===== config.mk =====
export PLATFORM = ihp-sg13g2
export DESIGN_NAME = core_monitor
export DESIGN_NICKNAME = d
export VERILOG_FILES = /design/src/rtl/core_monitor.sv
export SDC_FILE = /design/constraint.sdc
export NUM_CORES = 1
export LEC_CHECK = 0
export BUFFER_PORTS_ARGS = -buffer_cell sg13g2_buf_4
export CORE_MARGIN = 20
export CORE_UTILIZATION = 52
export CTS_CLUSTER_DIAMETER = 200
export DETAILED_ROUTE_END_ITERATION = 8
export GPL_TIMING_DRIVEN = 0
export PLACE_DENSITY = 0.73
export SLEW_MARGIN = 40
export SYNTH_ARGS = -nofsm -noshare
export SYNTH_HDL_FRONTEND = slang
export SYNTH_SLANG_ARGS = --single-unit

===== constraint.sdc =====
create_clock -name CLK -period 3.4 [get_ports CLK]
set_input_delay 0.34 -clock CLK [delete_from_list [all_inputs] [get_ports CLK]]
set_output_delay 0.34 -clock CLK [all_outputs]
set_load 0.03 [all_outputs]

===== src/rtl/core_monitor.sv =====
// core_monitor: watches the fetch stream, declares completion after IDLE_LIMIT repeated fetches, then dumps data words 0..max_addr over the console port.
// Latency: first dump word 2 edges after done, one word per cycle, no backpressure; optional NOP counter under CORE_MONITOR_NOP_COUNT_EN.
module core_monitor #(
  parameter int IDLE_LIMIT = 50,
  parameter int CNT_W      = 32
) (
  input  logic        CLK,
  input  logic        nrst,
  input  logic [31:0] if_inst,
  input  logic        if_stall,
  input  logic        isr_pc_flush,
  input  logic        isr_pipe_flush,
  input  logic        branch_flush,
  input  logic        bht_access,
  input  logic [1:0]  bht_correct,
  input  logic        store_valid,
  input  logic [10:0] store_addr,
  input  logic [31:0] con_out,
  output logic [9:0]  con_addr,
  output logic        done,
  output logic        dump_valid,
  output logic [9:0]  dump_addr,
  output logic [31:0] dump_data,
  output logic        dump_done,
  output logic [31:0] checksum,
  input  logic [2:0]  rd_sel,
  output logic [31:0] rd_data
);

  localparam int                IDLE_W   = $clog2(IDLE_LIMIT + 2);
  localparam logic [IDLE_W-1:0] IDLE_END = IDLE_W'(IDLE_LIMIT);
  localparam logic [32:0]       LIM33    = 33'(IDLE_LIMIT);

  typedef enum logic [1:0] {RUN, DUMP, FIN} state_t;

  state_t            state;
  logic [31:0]       last_inst;
  logic [IDLE_W-1:0] idle_cnt;
  logic [CNT_W-1:0]  cycles, stalls, flushes, bht_acc, bht_ok;
  logic [9:0]        max_addr;
  logic              issued_all;
  logic              req_vld;
  logic [9:0]        req_addr;
  logic [32:0]       cyc_ext;

  function automatic logic [CNT_W-1:0] sat_add(input logic [CNT_W-1:0] a,
                                               input logic [CNT_W-1:0] b);
    logic [CNT_W:0] s;
    s = {1'b0, a} + {1'b0, b};
    return s[CNT_W] ? '1 : s[CNT_W-1:0];
  endfunction

  always_ff @(posedge CLK or negedge nrst) begin
    if (!nrst) begin
      state     <= RUN;
      done      <= 1'b0;
      dump_done <= 1'b0;
    end else begin
      case (state)
        RUN: if (idle_cnt == IDLE_END) begin
          state <= DUMP;
          done  <= 1'b1;
        end
        DUMP: if (dump_valid && dump_addr == max_addr) begin
          state     <= FIN;
          dump_done <= 1'b1;
        end
        default: ;
      endcase
    end
  end

  always_ff @(posedge CLK or negedge nrst) begin
    if (!nrst) begin
      last_inst <= '0;
      idle_cnt  <= '0;
      cycles    <= '0;
      stalls    <= '0;
      flushes   <= '0;
      bht_acc   <= '0;
      bht_ok    <= '0;
      max_addr  <= '0;
    end else if (state == RUN) begin
      cycles <= sat_add(cycles, CNT_W'(1));
      if (if_stall)
        stalls <= sat_add(stalls, CNT_W'(1));
      if (isr_pc_flush || isr_pipe_flush || branch_flush)
        flushes <= sat_add(flushes, CNT_W'(1));
      if (bht_access)
        bht_acc <= sat_add(bht_acc, CNT_W'(1));
      bht_ok <= sat_add(bht_ok, CNT_W'(bht_correct));
      // Compare all 11 address bits, but only the low 10 address the dump window.
      if (store_valid && store_addr > {1'b0, max_addr})
        max_addr <= store_addr[9:0];
      if (if_inst == last_inst) begin
        idle_cnt <= idle_cnt + IDLE_W'(1);
      end else begin
        idle_cnt  <= '0;
        last_inst <= if_inst;
      end
    end
  end

`ifdef CORE_MONITOR_NOP_COUNT_EN
  logic [CNT_W-1:0] nops;
  logic             is_nop;

  assign is_nop = (if_inst[15:0] == 16'h0001) || (if_inst == 32'h0000_0013);

  always_ff @(posedge CLK or negedge nrst) begin
    if (!nrst)
      nops <= '0;
    else if (state == RUN && is_nop)
      nops <= sat_add(nops, CNT_W'(1));
  end
`endif

  // req_* tracks the address presented last cycle so it lines up with con_out.
  always_ff @(posedge CLK or negedge nrst) begin
    if (!nrst) begin
      con_addr   <= '0;
      issued_all <= 1'b0;
      req_vld    <= 1'b0;
      req_addr   <= '0;
      dump_valid <= 1'b0;
      dump_addr  <= '0;
      dump_data  <= '0;
      checksum   <= '0;
    end else begin
      if (state == DUMP) begin
        req_vld  <= !issued_all;
        req_addr <= con_addr;
        if (!issued_all && con_addr == max_addr)
          issued_all <= 1'b1;
        if (con_addr != max_addr)
          con_addr <= con_addr + 10'd1;
      end else begin
        req_vld <= 1'b0;
      end
      dump_valid <= req_vld;
      if (req_vld) begin
        dump_addr <= req_addr;
        dump_data <= con_out;
        checksum  <= {checksum[30:0], checksum[31]} + con_out;
      end
    end
  end

  assign cyc_ext = 33'(cycles);

  always_comb begin
    rd_data = '0;
    case (rd_sel)
      3'd0: rd_data = (cyc_ext > LIM33) ? 32'(cyc_ext - LIM33) : 32'd0;
      3'd1: rd_data = 32'(stalls);
      3'd2: rd_data = 32'(flushes);
`ifdef CORE_MONITOR_NOP_COUNT_EN
      3'd3: rd_data = 32'(nops);
`else
      3'd3: rd_data = 32'd0;
`endif
      3'd4: rd_data = 32'(bht_acc);
      3'd5: rd_data = 32'(bht_ok);
      3'd6: rd_data = {22'b0, max_addr};
      default: rd_data = checksum;
    endcase
  end

endmodule


==> results of run 1 <==
[worst max-delay path by stage]
stage,start,endpoint,slack (ps)
global route,state[0],bht_acc[15],8
global placement,bht_access,bht_acc[13],610
CTS,state[0],bht_acc[7],30
finish,state[0],bht_acc[0],190
detailed placement,bht_access,bht_acc[7],80
floorplan,state[0],bht_acc[26],830
[through the flow]
| stage | hold slack [ps] | power, mW | instances | cell area [µm²] | worst slack, ps |
|---|---|---|---|---|---|
| global placement | 199.5 | 6.239 | 2228 | 36010 | 610.1 |
| detailed placement | 195.5 | 6.276 | 2347 | 36870 | 80.34 |
| CTS | 186.2 | 9.258 | 2397 | 38920 | 31.99 |
| finish | 206.6 | 9.264 | 2399 | 38940 | 187.9 |
| global route | 181.5 | 9.493 | 2399 | 38940 | 8.141 |
| floorplan | 191.1 | 5.892 | 2054 | 33480 | 833.5 |
[logic make-up after synthesis]
group,synth area share
xor+xnor,0.1067
compound gates,0.1022
flops,0.4522
buf+inv,0.08086
mux,0.08168
simple gates,0.1764
[per-layer routing]
| layer | routed length (µm) | up-vias | part of all wire | track usage |
|---|---|---|---|---|
| Metal5 | 135 | - | 0.0018 | 0 |
| Metal1 | - | 7809 | - | - |
| Metal4 | 3105 | 11 | 0.041 | 0.003448 |
| Metal2 | 38330 | 7170 | 0.51 | 0.2743 |
| Metal3 | 33350 | 456 | 0.45 | 0.1785 |
[cells in the final DEF (no fill, tap or decap), types with 2 or more instances in the layout]
master    Yosys  layout
and3_1       13      13
a221oi_1     34      34
nand2_2      20      20
o21ai_1     121     121
nor4_1       22      22
a22oi_1      44      44
buf_4         3     177
nand3_1      74      74
buf_8         8      18
xnor2_1     148     148
and2_1       51      51
buf_16        2      42
or2_1        18      18
a21o_1       48      48
nor3_1       33      33
or4_1         3       3
nand4_1      42      42
inv_1        55      55
xor2_1       98      98
nor2_1      109     109
nor2_2        2       2
buf_2         9      11
nand2b_1     20      20
buf_1       276     395
mux4_1        7       7
nor2b_1      30      30
and4_1       18      18
a21oi_1      82      82
dfrbpq_1    309     309
mux2_1      136     136
nand2_1     209     209
nand3b_1      5       5
[sequential cells by signal, indices dropped and copies added, names as in the netlist, 32 cells and up]
register and flops:
last_inst 32, flushes 32, checksum 32, cycles 32, bht_ok 32, stalls 32, bht_acc 32, dump_data 32
[final cells by class]
cell class	count	area (µm²)
Buffer	298	2408
Clock buffer	50	2050
Fill cell	3169	24290
Inverter	55	299.4
Multi-Input combinational cell	1392	15630
Sequential cell	309	15140
Timing Repair Buffer	295	3407
[power by group]
part           switching, mW  internal (mW)
combinational          0.585          0.442
clock                   1.09           1.92
sequential            0.0839           5.14
total                   1.76           7.51
[repair_timing]
action / CTS / global route
gates resized for setup: 0 / 1
endpoints found under the hold margin: 0 / 0
endpoints found under the setup margin: 0 / 16
setup buffers: 0 / 2
==> flow_summary.json, run 1 <==
{
  "drv_fanout": 0,
  "synth_flop_cell": "dfrbpq_1",
  "port_buffers": 174,
  "netlist_instances": 2054,
  "diodes": 0,
  "ant_nets": 0,
  "yosysWarnings": 1,
  "r2r_slack_ps": 190,
  "syn_to_final_growth_pct": 16.30,
  "worstReg2RegStart": "state[0]",
  "yosysMostFrequentCell": "dfrbpq_1",
  "clockBufferDepth": 3,
  "cp.arrival_ps": 3400,
  "period_minus_slack_ps": 3212,
  "drive_above_1_share": 0.1142,
  "worstPathMaxFanout": 8,
  "cp.required_ps": 3580,
  "maxCapViolations": 0,
  "via_per_inst": 6.439,
  "synth_cell_types": 37,
  "setup_viol": 0,
  "slew_viol_final": 0,
  "slowest_delay_ps": 220,
  "fmax_ghz": 0.3113,
  "crit_path_end_kind": "register",
  "ir_drop_v": 0.008550,
  "p_leak_nw": 1797,
  "clkTransAtPathRegs_ps": 30,
  "setup-tns-final_ps": 0,
  "cp_num_cells": 23,
  "power.density_nw_per_um2": 237.9,
  "status": "completed",
  "routedWlPerCell_um": 31.23,
  "min_to": "dump_valid",
  "path_buf_inv": 12,
  "cts_tree": "done",
  "gp_congestion": 0.5479,
  "min_path_cells": 0,
  "r2r-end": "bht_acc[0]",
  "yosysSeqAreaShare": 0.4522,
  "ff2ff_path_depth": 23,
  "tap-cell-count": 0,
  "path_cells": "buf_8 > nor2_2 > buf_8 > and4_1 > buf_8 > and4_1 > buf_8 > nand4_1 > buf_4 > nor4_2 > nand4_1 > buf_2 > nor3_2 > buf_8 > and4_2 > and2_2 > buf_8 > nand3_1 > buf_8 > buf_2 > buf_16 > buf_1 > nand2_2",
  "cts.sinks": 309,
  "track_usage": 0.1116,
  "die_w_um": 293.7,
  "avgSynthCellArea_um2": 16.30,
  "ys_seq_elements": 309,
  "critPathLaunchType": "register",
  "cts_made_buffers": 48,
  "synth.largest_area_cell": "dfrbpq_1",
  "grt_pass1_vias": 15540,
  "grt_max_degree": 9,
  "hold_class": "register to register",
  "synthTopCellsByArea": "dfrbpq_1 45%, mux2_1 7.4%, xnor2_1 6.4%",
  "syn-num-nets": 2142,
  "crit_family": "simple AND/OR/NAND/NOR gates",
  "synth_area_um2": 33480,
  "finalCritPeriodShare": 0.9447,
  "hpwlAfterDp_mm": 60.13,
  "cpMostUsedCell": "buf_8",
  "final_util": 0.6158,
  "grt_first_pass_wirelength_mm": 112.0,
  "clkLatencyLatePin_ps": 320,
  "pin_count": 207,
  "worstHoldStart": "req_vld",
  "drt_pass1_iterations": 5,
  "cts-root-buf": "buf_8",
  "cpMaxStageDelayCell": "nor4_2",
  "core-area_um2": 63230,
  "drc": 0,
  "fin_skew_ps": 11.50,
  "slew_headroom": 0.8043,
  "die_h_um": 293.7,
  "gr-total-overflow": 0,
  "finalWirelength_mm": 74.93,
  "yosys-top-cells-count": "309 x dfrbpq_1, 276 x buf_1, 209 x nand2_1",
  "tightest_slew_ps": 490.7,
  "final_hold_viol_count": 0,
  "first_iter_violations": 967,
  "die-area_um2": 86280,
  "final_nets": 2487,
  "rsz0062_at_grt": "false",
  "placementRows": 66,
  "via_count": 15450,
  "cts_hold_buf": 0,
  "synth_top_area_share": 0.4522,
  "antenna_found_initial": 0,
  "initial_core_util": 0.5295,
  "crit_type": "register to register",
  "htreeDepth": 3
}
(Power assumes the default switching activity.)
==> run 2: changes to the inputs <==
--- a/config.mk
+++ b/config.mk
@@ -6,12 +6,14 @@
 export NUM_CORES = 1
 export LEC_CHECK = 0
 export BUFFER_PORTS_ARGS = -buffer_cell sg13g2_buf_4
+export CELL_PAD_IN_SITES_DETAIL_PLACEMENT = 1
+export CELL_PAD_IN_SITES_GLOBAL_PLACEMENT = 1
 export CORE_MARGIN = 20
-export CORE_UTILIZATION = 52
+export CORE_UTILIZATION = 43
 export CTS_CLUSTER_DIAMETER = 200
 export DETAILED_ROUTE_END_ITERATION = 8
 export GPL_TIMING_DRIVEN = 0
-export PLACE_DENSITY = 0.73
+export PLACE_DENSITY_LB_ADDON = 0.1
 export SLEW_MARGIN = 40
 export SYNTH_ARGS = -nofsm -noshare
 export SYNTH_HDL_FRONTEND = slang
==> constraint.sdc (replaced) <==
create_clock -name CLK -period 2.6 [get_ports CLK]
set_input_delay 0.26 -clock CLK [delete_from_list [all_inputs] [get_ports CLK]]
set_output_delay 0.26 -clock CLK [all_outputs]
set_load 0.03 [all_outputs]
==> flow_summary.json, run 2 (synthesized netlist as in run 1, its figures left out) <==
{
  "setup_viol": 2,
  "die_w_um": 319.0,
  "grt_first_pass_wirelength_mm": 125.8,
  "cpMostUsedCell": "buf_1",
  "via_per_inst": 6.358,
  "hold_class": "input port to register",
  "clkLatencyLatePin_ps": 270,
  "ff2ff_path_depth": 29,
  "core-area_um2": 76820,
  "tap-cell-count": 0,
  "syn_to_final_growth_pct": 18.76,
  "ant_nets": 0,
  "track_usage": 0.1069,
  "r2r_slack_ps": -110,
  "clockBufferDepth": 3,
  "tightest_slew_ps": 393.7,
  "fin_cells": 2452,
  "cts.sinks": 309,
  "fin_skew_ps": 6.144,
  "gr-total-overflow": 0,
  "wl_metal4_mm": 1.511,
  "cts-root-buf": "buf_16",
  "initial_core_util": 0.4358,
  "rsz0062_at_grt": "true",
  "ir_drop_v": 0.004181,
  "layout_common_cells": "444 x buf_1, 302 x dfrbpq_1, 208 x nand2_1",
  "final_nets": 2540,
  "period_minus_slack_ps": 2711,
  "min_to": "stalls[0]",
  "slew_headroom": 0.8430,
  "cts_hold_buf": 0,
  "finalCritPeriodShare": 1.043,
  "crit_type": "register to register",
  "critPathLaunchType": "register",
  "final_area_um2": 39760,
  "place_area_um2": 36850,
  "fin_ws_ps": -110.9,
  "antenna_found_initial": 0,
  "grt_pass1_vias": 16560,
  "worstReg2RegStart": "bht_ok[0]",
  "diodes": 0,
  "clkTransAtPathRegs_ps": 30,
  "p_leak_nw": 2362,
  "die_h_um": 319.0,
  "finalPower_mw": 12.61,
  "wl_metal3_mm": 38.96,
  "port_buffers": 174,
  "slew_viol_final": 0,
  "finalWirelength_mm": 85.56,
  "cts_tree": "done",
  "status": "finished with violations",
  "die-area_um2": 101800,
  "crit_family": "buffers and inverters",
  "setup-tns-final_ps": -187.9,
  "routedWlPerCell_um": 34.89,
  "failed_checks": "setup timing",
  "worstPathMaxFanout": 5,
  "cpMaxStageDelayCell": "dfrbpq_2",
  "path_buf_inv": 24,
  "via_count": 15590,
  "first_iter_violations": 680,
  "maxCapViolations": 0,
  "placementRows": 73,
  "cp.required_ps": 2740,
  "cp.arrival_ps": 2850,
  "slowest_delay_ps": 210,
  "power.density_nw_per_um2": 317.1,
  "crit_path_end_kind": "register",
  "final_util": 0.5175,
  "r2r-end": "bht_ok[3]",
  "hpwlAfterDp_mm": 67.60,
  "final_common_cell": "buf_1",
  "htreeDepth": 3,
  "cts_made_buffers": 48,
  "min_path_cells": 3,
  "drt-metal2-wl_mm": 45.06,
  "drc": 0,
  "final_hold_viol_count": 0,
  "drive_above_1_share": 0.1268,
  "dp.cells": 2345,
  "fmax_ghz": 0.3689,
  "gp_congestion": 0.5427,
  "worstHoldStart": "if_stall",
  "drv_fanout": 0,
  "grt_max_degree": 9,
  "pin_count": 207,
  "drt_pass1_iterations": 4
}
run 2: cell count changes in the layout (fill, tap and decap cells not counted), moves of 5 or more:
| cell | delta |
|---|---|
| nor4_1 | -6 |
| nor4_2 | +6 |
| dfrbpq_2 | +7 |
| nor2_2 | +5 |
| buf_16 | +11 |
| buf_8 | -10 |
| dfrbpq_1 | -7 |
| nor2_1 | -5 |
| buf_1 | +49 |
run 2: metrics by stage:
| stage | setup slack [ps] | hold WS (ps) |
|---|---|---|
| 2_1_floorplan | 33.54 | 191.1 |
| 3_3_place_gp | -222.0 | 197.0 |
| 3_5_place_dp | -777.8 | 202.6 |
| 4_1_cts | 1.155 | 130.9 |
| 5_1_grt | -233.1 | 131.2 |
| 6_report | -110.9 | 177.2 |
run 2: cell type report:
type                    instances  area, µm²
multi-input cells            1392      15780
fillers                      5053      37060
plain buffers                 276       2212
clock buffers                  50       2246
repair buffers                370       4070
inverters                      55      299.4
flip-flops and latches        309      15150
run 2: worst reg2reg max path: cells and delay by family (launching register included):
| kind | cells | stage delay [ps] |
|---|---|---|
| buf+inv | 24 | 1890 |
| compound gates | 4 | 360 |
| simple gates | 1 | 120 |
| flops | 1 | 210 |
run 2: worst max path at each step:
stage | from | end | slack [ps] | depth (start not counted)
after floorplan | state[0] | bht_acc[26] | 30 | 20
final | bht_ok[0] | bht_ok[3] | -110 | 29
after global placement | state[0] | bht_acc[17] | -220 | 20
after detailed placement | state[0] | bht_acc[15] | -780 | 22
after CTS | cycles[8] | rd_data[31] | 1 | 13
after global routing | bht_ok[0] | bht_ok[3] | -230 | 29
run 2: where the power goes:
group          internal, mW  switching, mW  total [mW]
clock network          2.77           1.50        4.27
logic                 0.635          0.810        1.44
registers              6.74          0.155        6.89
run 2: what timing repair did:
action,CTS,global route
setup buffers,32,56
pin swaps,11,20
endpoints found under the setup margin,62,72
gates resized for setup,31,26
run 2: metal layers:
| layer | share of wire | global-route usage |
|---|---|---|
| Metal4 | 0.018 | 0.0009615 |
| Metal2 | 0.53 | 0.2611 |
| Metal5 | 0.00023 | 0 |
| Metal3 | 0.46 | 0.1742 |
==> run 3: changes to the inputs <==
--- a/config.mk
+++ b/config.mk
@@ -9,7 +9,8 @@
 export CELL_PAD_IN_SITES_DETAIL_PLACEMENT = 1
 export CELL_PAD_IN_SITES_GLOBAL_PLACEMENT = 1
 export CORE_MARGIN = 20
-export CORE_UTILIZATION = 43
+export CORE_UTILIZATION = 44
+export CTS_BUF_LIST = sg13g2_buf_2
 export CTS_CLUSTER_DIAMETER = 200
 export DETAILED_ROUTE_END_ITERATION = 8
 export GPL_TIMING_DRIVEN = 0
==> flow_summary.json, run 3 (synthesized netlist as in run 1, its figures left out) <==
{
  "status": "completed",
  "drv_fanout": 0,
  "drive_above_1_share": 0.1333,
  "r2r-end": "bht_ok[19]",
  "hpwlAfterDp_mm": 65.88,
  "cts_made_buffers": 48,
  "fin_skew_ps": 42.25,
  "tightest_slew_ps": 418.5,
  "crit_type": "register to primary output",
  "ir_drop_v": 0.006953,
  "critPathLaunchType": "register",
  "pin_count": 207,
  "finalWirelength_mm": 84.60,
  "finalCritPeriodShare": 0.9994,
  "diodes": 0,
  "antenna_found_initial": 1,
  "clkLatencyLatePin_ps": 530,
  "cts.sinks": 309,
  "die-area_um2": 99750,
  "setup_viol": 0,
  "drt_pass1_iterations": 4,
  "worstReg2RegStart": "bht_ok[0]",
  "hold_class": "input port to register",
  "clkTransAtPathRegs_ps": 100,
  "routedWlPerCell_um": 33.46,
  "setup-tns-final_ps": 0,
  "initial_core_util": 0.4465,
  "gp_congestion": 0.5278,
  "htreeDepth": 3,
  "rsz0062_at_grt": "true",
  "via_per_inst": 6.244,
  "grt_pass1_vias": 16780,
  "grt_first_pass_wirelength_mm": 126.2,
  "gr-total-overflow": 0,
  "fin_ws_ps": 1.517,
  "track_usage": 0.1100,
  "drt-metal2-wl_mm": 44.71,
  "critical_path.startpoint": "cycles[10]",
  "slew_headroom": 0.8331,
  "die_w_um": 315.8,
  "core-area_um2": 74990,
  "final_hold_viol_count": 0,
  "die_h_um": 315.8,
  "r2r_slack_ps": 140,
  "wl_metal4_mm": 1.420,
  "whs_ps": 91.15,
  "final_common_cell": "buf_1",
  "fmax_ghz": 0.3848,
  "worstPathMaxFanout": 5,
  "ff2ff_path_depth": 19,
  "placementRows": 72,
  "setup.worst_path.end": "rd_data[31]",
  "drc": 0,
  "layout_common_cells": "426 x buf_1, 294 x dfrbpq_1, 205 x nand2_1",
  "power.density_nw_per_um2": 244.7,
  "via_count": 15790,
  "port_buffers": 174,
  "slowest_delay_ps": 240,
  "dp_slack_ps": -864.9,
  "cpMaxStageDelayCell": "dfrbpq_2",
  "first_iter_violations": 679,
  "cts_tree": "done",
  "grt_max_degree": 9,
  "ant_nets": 0,
  "period_minus_slack_ps": 2598,
  "cts-root-buf": "buf_2",
  "final_nets": 2616,
  "path_cells": "nor4_2 > nand2_2 > buf_2 > nor4_2 > nand4_1 > or2_1 > or2_1 > nor2_2 > a21oi_2 > mux4_1 > nand2_2 > o21ai_1 > buf_4",
  "wl_metal3_mm": 38.45,
  "slew_viol_final": 0,
  "maxCapViolations": 0,
  "syn_to_final_growth_pct": 17.59,
  "cp.required_ps": 2340,
  "clockBufferDepth": 3,
  "tap-cell-count": 0,
  "p_leak_nw": 2240,
  "crit_path_end_kind": "primary output",
  "cp.arrival_ps": 2340
}
[run 3: cell count changes in the layout (fill, tap and decap cells not counted), moves of 3 or more]
cell	previous run	this run
dlygate4sd3_1	0	77
buf_2	11	71
buf_16	53	5
buf_1	444	426
dfrbpq_1	302	294
dfrbpq_2	7	15
buf_8	8	12
nand2_1	208	205
nand2_2	21	24
[run 3: through the flow]
| step | instances | power (mW) | area, µm² | utilization |
|---|---|---|---|---|
| final | 2528 | 9.634 | 39370 | 0.5250 |
| after global routing | 2528 | 9.956 | 39370 | 0.5250 |
| after CTS | 2497 | 9.632 | 38930 | 0.5191 |
| after detailed placement | 2346 | 8.232 | 36860 | 0.4916 |
| after global placement | 2228 | 8.181 | 36010 | 0.4802 |
| after floorplan | 2054 | 7.705 | 33480 | - |
[run 3: final cells by class]
cell class	instances	area, µm²
Multi-Input combinational cell	1392	15780
Sequential cell	309	15160
Timing Repair Buffer	453	5460
Inverter	55	299.4
Buffer	269	2212
Clock buffer	49	444.5
Clock inverter	1	10.89
Fill cell	4975	35620
[run 3: worst min-delay path by stage]
| stage | startpoint | end | slack, ps | cells past startpoint |
|---|---|---|---|---|
| 2_1_floorplan | req_vld | dump_valid | 190 | 0 |
| 3_3_place_gp | req_vld | dump_valid | 200 | 0 |
| 3_5_place_dp | req_vld | dump_valid | 200 | 0 |
| 4_1_cts | con_out[5] | dump_data[5] | 10 | 2 |
| 5_1_grt | con_out[21] | checksum[22] | 30 | 4 |
| 6_report | con_out[21] | checksum[22] | 90 | 4 |
[run 3: layer usage]
metal / global-route usage / share of wire / vias up
Metal1: - / - / 8043
Metal2: 0.2696 / 0.53 / 7485
Metal3: 0.1791 / 0.45 / 253
Metal4: 0 / 0.017 / 4
Metal5: 0 / 0.00021 / -
[run 3: power by group]
| group | switching [mW] | total (mW) | internal, mW |
|---|---|---|---|
| clock network | 1.10 | 1.48 | 0.382 |
| registers | 0.128 | 6.74 | 6.61 |
| logic | 0.775 | 1.41 | 0.636 |
| total | 2.00 | 9.63 | 7.63 |
[run 3: what timing repair did]
item | CTS | global route
endpoints found under the hold margin | 75 | 2
setup buffers | 50 | 71
gates resized for setup | 50 | 38
setup endpoints to repair | 86 | 76
pin swaps | 20 | 28
hold buffers | 75 | 2
[run 3: worst max-delay path, delay by kind of cell (launching register included)]
kind                   cells  cell delay (ps)
AND/OR/NAND/NOR            8              960
flip-flops                 1              240
buffers and inverters      2              230
AO/OA/AOI/OAI              2              200
multiplexers               1              200
